`src/rtl/tick_sched.sv`:
```
// Programmable-rate tick scheduler with pause, manual rate requests
// and automatic speed-up after a fixed number of ticks.
module tick_sched #(
   parameter int unsigned PER0 = 1000000,
   parameter int unsigned PER1 = 1250000,
   parameter int unsigned PER2 = 1500000,
   parameter int unsigned PER3 = 1750000,
   parameter int unsigned TPL  = 16
) (
   input  logic       clk_in,
   input  logic       reset,
   input  logic       start,
   input  logic       stop,
   input  logic       pause,
   input  logic       auto_en,
   input  logic [1:0] rate_req,
   input  logic       rate_req_valid,
   output logic       tick,
   output logic       rate_ack,
   output logic [1:0] rate_sel,
   output logic [1:0] state
);

   typedef enum logic [1:0] {
      IDLE   = 2'd0,
      RUN    = 2'd1,
      PAUSED = 2'd2
   } st_t;

   localparam logic [7:0] TPL8 = 8'(TPL);

   st_t         st_q, st_d;
   logic [24:0] cnt_q, cnt_d;
   logic        tick_d, ack_d;
   logic [1:0]  rate_d, nr;
   logic        pv_q, pv_d;
   logic [1:0]  pr_q, pr_d;
   logic [7:0]  tc_q, tc_d;

   function automatic logic [24:0] reload(input logic [1:0] r);
      case (r)
         2'd0:    reload = 25'(PER0 - 1);
         2'd1:    reload = 25'(PER1 - 1);
         2'd2:    reload = 25'(PER2 - 1);
         default: reload = 25'(PER3 - 1);
      endcase
   endfunction

   always_comb begin
      st_d   = st_q;
      cnt_d  = cnt_q;
      tick_d = 1'b0;
      ack_d  = 1'b0;
      rate_d = rate_sel;
      nr     = rate_sel;
      pv_d   = pv_q;
      pr_d   = pr_q;
      tc_d   = tc_q;
      if (stop) begin
         st_d  = IDLE;
         cnt_d = '0;
         pv_d  = 1'b0;
         tc_d  = '0;
      end else begin
         unique case (st_q)
            IDLE: begin
               cnt_d = '0;
               if (pv_q) begin
                  nr     = pr_q;
                  rate_d = pr_q;
                  ack_d  = 1'b1;
                  pv_d   = 1'b0;
               end
               if (start) begin
                  st_d  = RUN;
                  cnt_d = reload(nr);
                  tc_d  = '0;
               end
            end
            RUN: begin
               if (cnt_q == '0) begin
                  tick_d = 1'b1;
                  if (pv_q) begin
                     nr    = pr_q;
                     ack_d = 1'b1;
                     pv_d  = 1'b0;
                     tc_d  = '0;
                  end else if (auto_en) begin
                     // auto step: speed up one rate, saturating at 0
                     if (tc_q + 8'd1 == TPL8) begin
                        tc_d = '0;
                        nr   = (rate_sel == 2'd0) ? 2'd0 : rate_sel - 2'd1;
                     end else begin
                        tc_d = tc_q + 8'd1;
                     end
                  end
                  rate_d = nr;
                  cnt_d  = reload(nr);
               end else if (!pause) begin
                  cnt_d = cnt_q - 25'd1;
               end
               if (pause) st_d = PAUSED;
            end
            PAUSED: begin
               if (!pause) begin
                  st_d  = RUN;
                  cnt_d = cnt_q - 25'd1;
               end
            end
            default: st_d = IDLE;
         endcase
         if (!auto_en) tc_d = '0;
         // a strobe on an apply edge stays pending for the next one
         if (rate_req_valid) begin
            pv_d = 1'b1;
            pr_d = rate_req;
         end
      end
   end

   always_ff @(posedge clk_in) begin
      if (reset) begin
         st_q     <= IDLE;
         cnt_q    <= '0;
         tick     <= 1'b0;
         rate_ack <= 1'b0;
         rate_sel <= 2'd0;
         pv_q     <= 1'b0;
         pr_q     <= 2'd0;
         tc_q     <= '0;
      end else begin
         st_q     <= st_d;
         cnt_q    <= cnt_d;
         tick     <= tick_d;
         rate_ack <= ack_d;
         rate_sel <= rate_d;
         pv_q     <= pv_d;
         pr_q     <= pr_d;
         tc_q     <= tc_d;
      end
   end

   assign state = st_q;

endmodule

```
`config.mk`:
```
export PLATFORM = ihp-sg13g2
export DESIGN_NAME = tick_sched
export DESIGN_NICKNAME = d
export VERILOG_FILES = /design/src/rtl/tick_sched.sv
export SDC_FILE = /design/constraint.sdc
export NUM_CORES = 1
export LEC_CHECK = 0
export BUFFER_PORTS_ARGS = -buffer_cell sg13g2_buf_2
export CORE_AREA = 18 18 136 139
export DETAILED_ROUTE_END_ITERATION = 8
export DIE_AREA = 0 0 154 157
export GPL_TIMING_DRIVEN = 1
export PLACE_DENSITY_LB_ADDON = 0.15
export SYNTH_ARGS = -nofsm -noshare
export SYNTH_HDL_FRONTEND = slang
export SYNTH_SLANG_ARGS = --single-unit
```
`constraint.sdc`:
```
create_clock -name clk_in -period 1.68 [get_ports clk_in]
set_input_delay 0.084 -clock clk_in [delete_from_list [all_inputs] [get_ports clk_in]]
set_output_delay 0.084 -clock clk_in [all_outputs]
set_load 0.02 [all_outputs]
```
==> results of run 1 <==
[power by group through the flow]
stage | combinational (W) | clock, W | sequential [W]
4_1_cts | 0.000326 | 0.000479 | 0.00140
2_1_floorplan | 0.000229 | 0 | 0.00141
3_3_place_gp | 0.000327 | 0 | 0.00141
5_1_grt | 0.000389 | 0.000530 | 0.00140
6_report | 0.000352 | 0.000464 | 0.00140
3_5_place_dp | 0.000323 | 0 | 0.00142
[layer usage]
layer / wire length, um / global-route usage [%] / part of all wire (%) / up-vias
Metal2: 6188 / 18.17 / 49 / 1515
Metal5: 107 / 0 / 0.85 / -
Metal1: - / - / - / 1654
Metal4: 513 / 0 / 4.1 / 9
Metal3: 5841 / 11.97 / 46 / 104
[sequential cells by signal (all words and copies together) (netlist names)]
name,count
cnt_q,25
rate_sel,2
tc_q,8
tick,1
state,2
pr_q,2
pv_q,1
rate_ack,1
[cells by family (layout without fill, tap and decap cells)]
logic type	count (synthesis)	in the layout
other cells	1	42
buf+inv	35	105
flops	42	42
simple gates	192	192
mux	6	6
xor+xnor	6	6
compound gates	115	115
[worst max-delay path, delay by kind of cell, from the launching register on]
family          cells  cell delay (ns)
simple gates        3             0.62
compound gates      3             0.51
flops               1             0.23
buf+inv             1             0.15
[worst min-delay path by stage]
stage | startpoint | endpoint | slack, ns | cells past startpoint
floorplan | reset | pr_q[0] | 0.14 | 1
global placement | reset | pr_q[0] | 0.24 | 2
detailed placement | reset | pr_q[0] | 0.26 | 2
CTS | reset | pr_q[0] | 0.004 | 2
global route | rate_req[1] | pr_q[1] | 0.0004 | 3
finish | rate_req[1] | pr_q[1] | 0.02 | 3
[cell usage in the layout, fill, tap and decap left out, drive strengths merged]
cell type / count
a21o: 2
a21oi: 50
a221oi: 11
a22oi: 11
and2: 12
and3: 4
and4: 2
buf: 82
dfrbpq: 42
dlygate4sd3: 3
inv: 20
mux2: 6
nand2: 32
nand2b: 8
nand3: 14
nand3b: 3
nand4: 8
nor2: 40
nor2b: 12
nor3: 34
nor4: 15
o21ai: 41
or2: 3
or3: 2
or4: 3
tiehi: 42
xnor2: 2
xor2: 4
[timing repair]
action / 4_1_cts / 5_1_grt
endpoints found under the hold margin: 0 / 5
setup buffers: 0 / 9
hold buffers: 0 / 3
gates resized for setup: 0 / 9
setup endpoints to repair: 0 / 20
[per-stage QoR]
stage	utilization, %	setup TNS (ns)	area, um2
2_1_floorplan	-	0	5690
3_3_place_gp	43.54	0	6000
3_5_place_dp	43.54	0	6000
4_1_cts	44.73	0	6164
5_1_grt	45.90	-0.2270	6325
6_report	45.90	0	6325
[final cells by class]
| cell class | instances | area share (%) |
|---|---|---|
| clock inverter | 6 | 0.5164 |
| multi-input combinational | 319 | 49.14 |
| clock buffer | 9 | 2.065 |
| inverter | 14 | 1.205 |
| tie | 42 | 4.819 |
| timing repair buffer | 76 | 9.725 |
| sequential | 42 | 32.53 |
==> results.py, run 1 <==
metrics = {
    "pwr": {
        "p_leak_nw": 481.5,
        "switching_share_pct": 22.39,
        "p_int_w": 0.001717,
        "ir_drop_uv": 3218,
        "switchingPower_w": 0.0004954,
        "pwr-share-seq_pct": 63.1,
        "powerDensity_nw_per_um2": 349.8,
        "p_total_w": 0.002213,
        "p_comb_share_pct": 15.9,
        "power.clock.fraction_pct": 21.0,
    },
    "floorplanning": {
        "core_um2": 13780,
        "tap_cells": 0,
        "io_pins": 15,
        "start_util_pct": 39.13,
        "dieWidth_um": 154,
        "fp.dieH_um": 157,
        "rows": 31,
        "die-area_um2": 24180,
    },
    "global_route": {
        "antenna_found_initial": 0,
        "grt_pass1_vias": 3192,
        "grt_usage_pct": 7.338,
        "grt_max_degree": 9,
        "grt_pass1_wl_mm": 19.94,
        "grt-ovfl-total": 0,
    },
    "worst_setup_path": {
        "reg2reg_from": "cnt_q[5]",
        "worstPathRequired_ns": 1.79,
        "worstPathArrival_ns": 1.74,
        "crit_start": "cnt_q[5]",
        "slowest_stage": "nand2_1",
        "rr_endpoint": "cnt_q[18]",
        "r2r_cells": 7,
        "r2r_slack_ns": 0.05,
        "critPathKind": "reg -> reg",
        "start_kind": "flip-flop",
        "cp_cell_sequence": "nor4_2, buf_2, nand4_1, o21ai_1, nand2_1, a221oi_1, a21oi_1",
        "max_stage_delay_ns": 0.27,
        "end_kind": "flip-flop",
        "endpoint": "cnt_q[18]",
        "crit_fanout": 5,
    },
    "final_layout": {
        "fillers": 881,
        "instances_no_fill": 508,
        "multi_input_area_um2": 3108,
        "diodes": 0,
        "syn2layout_area_growth_pct": 17.29,
        "seqCellArea_um2": 2058,
        "nNetsFinal": 513,
        "drive_above_1_share_pct": 6.693,
    },
    "clock_network": {
        "cts_root_buffer": "buf_4",
        "clock_tree.buffer_depth": 2,
        "clock_latency_ns": 0.24,
        "cts_made_buffers": 9,
        "htreeDepth": 3,
        "clock_sinks": 42,
        "path_clk_slew_ns": 0.05,
        "cts_tree": "built",
    },
    "route": {
        "first_pass_iters": 5,
        "drt-initial-drc-count": 195,
        "drt_wl_total_mm": 12.65,
        "drtAntennaViolNets": 0,
        "wire_per_inst_um": 24.90,
        "viasPerCell": 6.461,
        "drc_errors": 0,
        "num_vias": 3282,
    },
    "timing": {
        "fin_hold_ws_ns": 0.02023,
        "drv_fanout": 0,
        "setup_viol_count_final": 0,
        "min_period_ns": 1.631,
        "tightest_slew_ns": 0.4585,
        "relSlewSlack_pct": 81.71,
        "hold_viol": 0,
        "fin_crit_sh_pct": 97.05,
        "setup_ws_ns": 0.04948,
        "fin_skew_ns": 0.008545,
        "slew_violations": 0,
        "fmax_mhz": 613.3,
    },
    "yosys": {
        "synth_ff_type": "dfrbpq_1",
        "ys_types": 31,
        "synth_cells": 397,
        "synth_common_cells": "50 x a21oi_1, 42 x dfrbpq_1, 41 x o21ai_1",
        "avgSynthCellArea_um2": 13.58,
        "yosys.area_share.simple_pct": 32.37,
        "synth_compound_area_share_pct": 20.96,
        "synth_top_area_share_pct": 38.16,
        "yosysSeqAreaShare_pct": 38.16,
        "yosysWarningCount": 1,
        "syn_area_um2": 5392,
        "synthMuxAreaShare_pct": 2.019,
        "synth_xor_area_share_pct": 1.615,
        "yosys.area.top_type": "dfrbpq_1",
        "yosysMostFrequentCell": "a21oi_1",
        "ys_seq_elements": 42,
        "synth_area_leaders": "dfrbpq_1 38%, a21oi_1 8.4%, o21ai_1 6.9%",
        "synth_comb_area_leader": "simple AND/OR/NAND/NOR gates",
    },
    "place": {
        "pre_cts_ws_ns": 0.05394,
        "io_buffers": 14,
        "routabilityCongestion": 0.4768,
        "placed_cells": 481,
        "dp_hpwl_mm": 9.621,
    },
    "min_path": {
        "hp-class": "in -> reg",
    },
    "run_status": {
        "status": "finished, final reports clean",
    },
    "flow_run": {
        "max_cap_violations": 0,
    },
}
Note: power is estimated with default switching activity, not from simulation.
==> inputs of run 2 (changes only) <==
--- a/config.mk
+++ b/config.mk
@@ -6,9 +6,9 @@
 export NUM_CORES = 1
 export LEC_CHECK = 0
 export BUFFER_PORTS_ARGS = -buffer_cell sg13g2_buf_2
-export CORE_AREA = 18 18 136 139
+export CORE_AREA = 18 18 123 126
 export DETAILED_ROUTE_END_ITERATION = 8
-export DIE_AREA = 0 0 154 157
+export DIE_AREA = 0 0 141 144
 export GPL_TIMING_DRIVEN = 1
 export PLACE_DENSITY_LB_ADDON = 0.15
 export SYNTH_ARGS = -nofsm -noshare
==> results.py, run 2 (synthesis results as in run 1) <==
metrics = {
    "place": {
        "io_buffers": 14,
        "placed_cells": 474,
        "dp_hpwl_mm": 9.337,
        "place_area_um2": 5953,
        "routabilityCongestion": 0.4721,
    },
    "final_layout": {
        "final_cell_mix": "50 x a21oi_1, 44 x buf_1, 42 x dfrbpq_1, 42 x tiehi, 41 x o21ai_1",
        "reg.largest.list": "cnt_q (25), tc_q (8)",
        "layout_commonest_cell": "a21oi_1",
        "drive_above_1_share_pct": 7.287,
        "nNetsFinal": 499,
        "largest_reg_flops": 25,
        "postLayoutCellArea_um2": 6223,
        "instances_no_fill": 494,
        "syn2layout_area_growth_pct": 15.41,
        "diodes": 0,
        "regMostFlops": "cnt_q",
    },
    "route": {
        "first_pass_iters": 4,
        "metal3_length_mm": 5.252,
        "drc_errors": 0,
        "drt-initial-drc-count": 199,
        "top_layer_used": "Metal4",
        "num_vias": 3185,
        "drt_wl_total_mm": 11.89,
        "wire_per_inst_um": 24.06,
        "wl_metal4_um": 663,
        "viasPerCell": 6.447,
        "wl_metal2_mm": 5.971,
        "drtAntennaViolNets": 0,
    },
    "global_route": {
        "grt_pass1_vias": 3174,
        "grt-ovfl-total": 0,
        "grt_usage_pct": 8.188,
        "antenna_found_initial": 0,
        "grt_pass1_wl_mm": 19.11,
        "grt_max_degree": 9,
    },
    "timing": {
        "rsz0062_at_grt": "false",
        "min_period_ns": 1.532,
        "fin_skew_ns": 0.007811,
        "fmax_mhz": 652.9,
        "relSlewSlack_pct": 85.67,
        "fin_crit_sh_pct": 91.17,
        "hold_viol": 0,
        "slew_violations": 0,
        "fin_hold_ws_ns": 0.01708,
        "tightest_slew_ns": 0.3594,
        "setup_viol_count_final": 0,
        "fin_tns_setup_ns": 0,
        "drv_fanout": 0,
    },
    "worst_setup_path": {
        "worstPathRequired_ns": 1.79,
        "r2r_slack_ns": 0.15,
        "rr_endpoint": "cnt_q[9]",
        "path_common_cell": "o21ai_1",
        "endpoint": "cnt_q[9]",
        "start_kind": "flip-flop",
        "worstPathArrival_ns": 1.64,
        "slowest_stage": "nor4_2",
        "crit_fanout": 8,
        "max_stage_delay_ns": 0.27,
        "crit_start": "cnt_q[10]",
        "critPathKind": "reg -> reg",
        "r2r_cells": 7,
        "end_kind": "flip-flop",
        "reg2reg_from": "cnt_q[10]",
        "cp_cell_sequence": "nor4_2, nand3_1, o21ai_1, buf_1, o21ai_1, mux2_1, nor3_1",
    },
    "clock_network": {
        "clock_sinks": 42,
        "path_clk_slew_ns": 0.05,
        "cts_tree": "built",
        "clock_latency_ns": 0.23,
        "cts_root_buffer": "buf_4",
        "clock_tree.buffer_depth": 2,
        "htreeDepth": 3,
        "cts_made_buffers": 9,
    },
    "pwr": {
        "p_total_w": 0.002182,
        "p_leak_nw": 317.0,
        "ir_drop_uv": 3589,
        "powerDensity_nw_per_um2": 350.7,
    },
    "min_path": {
        "hp-class": "in -> reg",
    },
    "floorplanning": {
        "io_pins": 15,
        "rows": 28,
        "dieWidth_um": 141,
        "tap_cells": 0,
        "fp.dieH_um": 144,
        "start_util_pct": 48.69,
        "core_um2": 11080,
        "die-area_um2": 20300,
    },
    "flow_run": {
        "max_cap_violations": 0,
    },
    "run_status": {
        "status": "finished, final reports clean",
    },
}
## run 2: cell count changes in the layout (fill, tap and decap cells not counted)
cell           previous run  this run
buf_1                    56        44
dlygate4sd3_1             3         1
nand2_1                  32        31
nand2_2                   0         1
nor3_1                   31        32
nor3_2                    3         2
nor4_1                   11         9
nor4_2                    4         6
## run 2: timing repair
item,CTS,global route
hold endpoints to repair,4,0
setup endpoints to repair,0,26
gates resized for setup,0,7
setup buffers,0,4
hold buffers,1,0
## run 2: worst min-delay path by stage
stage,from,end,depth (start not counted)
2_1_floorplan,reset,pr_q[0],1
3_3_place_gp,reset,rate_sel[0],2
3_5_place_dp,reset,rate_sel[0],2
4_1_cts,rate_req_valid,pv_q,3
5_1_grt,rate_req_valid,pv_q,3
6_report,rate_req_valid,pv_q,3
## run 2: cell type report
type                    count  area [um2]
fillers                   670        4852
inverters                  14       76.20
repair buffers             62       495.3
flip-flops and latches     42        2058
tie cells                  42       304.8
clock inverters             6       32.66
clock buffers               9       130.6
multi-input cells         319        3126
## run 2: through the flow
| stage | worst slack [ns] | utilization (%) |
|---|---|---|
| detailed placement | 0.02057 | 53.75 |
| global placement | 0.05632 | 53.75 |
| floorplan | 0.2653 | - |
| finish | 0.1484 | 56.19 |
| global route | 0.005068 | 56.19 |
| CTS | 0.0005651 | 55.37 |
## run 2: report_power, final
group          internal, W  total [W]  switching [W]
combinational     0.000122   0.000335       0.000213
sequential         0.00138    0.00140      0.0000211
clock             0.000208   0.000448       0.000240
## run 2: metal layers
metal	GRT usage, %	vias up
Metal5	0	-
Metal4	0.1560	0
Metal3	13.26	116
Metal2	20.01	1446
Metal1	-	1623
## run 2: worst max-delay path: cells and delay by family, from the launching register on
kind,cells,cell delay (ns)
compound gates,2,0.31
mux,1,0.12
buf+inv,1,0.21
simple gates,3,0.52
flops,1,0.25
==> inputs of run 3 (changes only) <==
==> constraint.sdc (replaced) <==
create_clock -name clk_in -period 1.65 [get_ports clk_in]
set_input_delay 0.0825 -clock clk_in [delete_from_list [all_inputs] [get_ports clk_in]]
set_output_delay 0.0825 -clock clk_in [all_outputs]
set_load 0.02 [all_outputs]
==> results.py, run 3 (synthesis results as in run 1) <==
metrics = {
    "pwr": {
        "p_total_w": 0.002242,
        "power.clock.fraction_pct": 20.8,
        "ir_drop_uv": 4461,
        "powerDensity_nw_per_um2": 355.1,
        "switching_share_pct": 22.05,
        "p_comb_share_pct": 15.7,
        "pwr-share-seq_pct": 63.5,
        "p_leak_nw": 315.5,
        "switchingPower_w": 0.0004944,
        "p_int_w": 0.001747,
    },
    "route": {
        "drt_wl_total_mm": 11.83,
        "num_vias": 3280,
        "drt-initial-drc-count": 257,
        "viasPerCell": 6.508,
        "wire_per_inst_um": 23.48,
        "drtAntennaViolNets": 0,
        "first_pass_iters": 4,
        "drc_errors": 0,
    },
    "flow_run": {
        "max_cap_violations": 0,
    },
    "timing": {
        "fin_skew_ns": 0.01481,
        "setup_viol_count_final": 0,
        "drv_fanout": 0,
        "hold_viol": 0,
        "min_period_ns": 1.559,
        "fmax_mhz": 641.6,
        "slew_violations": 0,
        "fin_tns_setup_ns": 0,
        "tightest_slew_ns": 0.3510,
        "rsz0062_at_grt": "false",
        "relSlewSlack_pct": 86.00,
        "fin_crit_sh_pct": 94.46,
        "setup_ws_ns": 0.09142,
    },
    "floorplanning": {
        "core_um2": 11080,
        "rows": 28,
        "io_pins": 15,
        "start_util_pct": 48.69,
        "dieWidth_um": 141,
        "die-area_um2": 20300,
        "tap_cells": 0,
        "fp.dieH_um": 144,
    },
    "worst_setup_path": {
        "start_kind": "flip-flop",
        "r2r_slack_ns": 0.09,
        "max_stage_delay_ns": 0.33,
        "crit_fanout": 5,
        "crit_start": "tc_q[6]",
        "worstPathArrival_ns": 1.68,
        "worstPathRequired_ns": 1.77,
        "critPathKind": "reg -> reg",
        "reg2reg_from": "tc_q[6]",
        "cp_cell_sequence": "nor3_1, nand3_1, a221oi_1, a221oi_1, a221oi_1, and2_1",
        "path_common_cell": "a221oi_1",
        "slowest_stage": "a221oi_1",
        "end_kind": "flip-flop",
    },
    "clock_network": {
        "clock_latency_ns": 0.24,
        "cts_root_buffer": "buf_4",
        "cts_tree": "built",
        "path_clk_slew_ns": 0.05,
        "clock_tree.buffer_depth": 2,
        "cts_made_buffers": 9,
        "htreeDepth": 3,
        "clock_sinks": 42,
    },
    "place": {
        "routabilityCongestion": 0.4762,
        "pre_cts_ws_ns": 0.08161,
        "io_buffers": 14,
        "dp_hpwl_mm": 9.006,
    },
    "final_layout": {
        "largest_reg_flops": 25,
        "final_cell_mix": "50 x buf_1, 49 x a21oi_1, 42 x dfrbpq_1, 42 x tiehi, 41 x o21ai_1",
        "fillers": 661,
        "regMostFlops": "cnt_q",
        "syn2layout_area_growth_pct": 17.06,
        "reg.largest.list": "cnt_q (25), tc_q (8)",
        "drive_above_1_share_pct": 7.738,
        "nNetsFinal": 509,
        "layout_commonest_cell": "buf_1",
        "diodes": 0,
    },
    "min_path": {
        "hp-class": "in -> reg",
        "worstHoldStart": "rate_req[0]",
    },
    "global_route": {
        "grt_max_degree": 9,
        "grt_usage_pct": 8.065,
        "grt_pass1_vias": 3128,
        "grt_pass1_wl_mm": 18.88,
        "antenna_found_initial": 0,
        "grt-ovfl-total": 0,
    },
    "run_status": {
        "status": "finished, final reports clean",
    },
}
## run 3: cell count changes in the layout (fill, tap and decap cells not counted), sizes merged
cell and change:
buf +9, dlygate4sd3 +1
## run 3: area by class of cell
cell class	count	area (um2)	share of cell area (%)
Clock buffer	9	130.6	2.070
Sequential cell	42	2058	32.60
Timing Repair Buffer	72	582.4	9.227
Multi-Input combinational cell	319	3128	49.55
Inverter	14	76.20	1.207
Tie cell	42	304.8	4.829
Clock inverter	6	32.66	0.5174
## run 3: worst max-delay path: cells and delay by family (launching register included)
family	cells	cell delay [ns]
flip-flops	1	0.21
AO/OA/AOI/OAI	3	0.76
AND/OR/NAND/NOR	3	0.48
## run 3: final timing paths
path,end,cells after the start
setup / recovery,cnt_q[5],6
hold / removal,pr_q[0],3
setup reg to reg,cnt_q[5],6
hold reg to reg,tc_q[7],2
## run 3: what timing repair did
item                                    4_1_cts  5_1_grt
resized for setup                             0        9
hold buffers                                  2        0
endpoints found under the setup margin        0       19
setup buffers                                 0        5
hold endpoints to repair                      4        0
## run 3: power by group through the flow
| stage | clock (W) | sequential [W] | combinational [W] |
|---|---|---|---|
| after floorplan | 0 | 0.00144 | 0.000233 |
| after global placement | 0 | 0.00144 | 0.000326 |
| after detailed placement | 0 | 0.00144 | 0.000328 |
| after CTS | 0.000487 | 0.00142 | 0.000332 |
| after global routing | 0.000534 | 0.00142 | 0.000387 |
| final | 0.000467 | 0.00142 | 0.000352 |
## run 3: routing by layer
layer   vias to the layer above  part of all wire, %  routed length, um  track usage [%]
Metal1                     1639                    -                  -                -
Metal2                     1490                   48               5710            19.70
Metal3                      145                   45               5301            13.03
Metal4                        6                  6.5                770           0.2006
Metal5                        -                 0.43                 51                0
## run 3: metrics by stage
step	area [um2]	utilization, %	std cells	hold slack, ns
2_1_floorplan	5690	-	438	0.1352
3_3_place_gp	6017	54.33	482	0.2388
3_5_place_dp	6017	54.33	482	0.2482
4_1_cts	6213	56.09	499	0.003157
5_1_grt	6312	57.00	504	0.01210
6_report	6312	57.00	504	0.01578
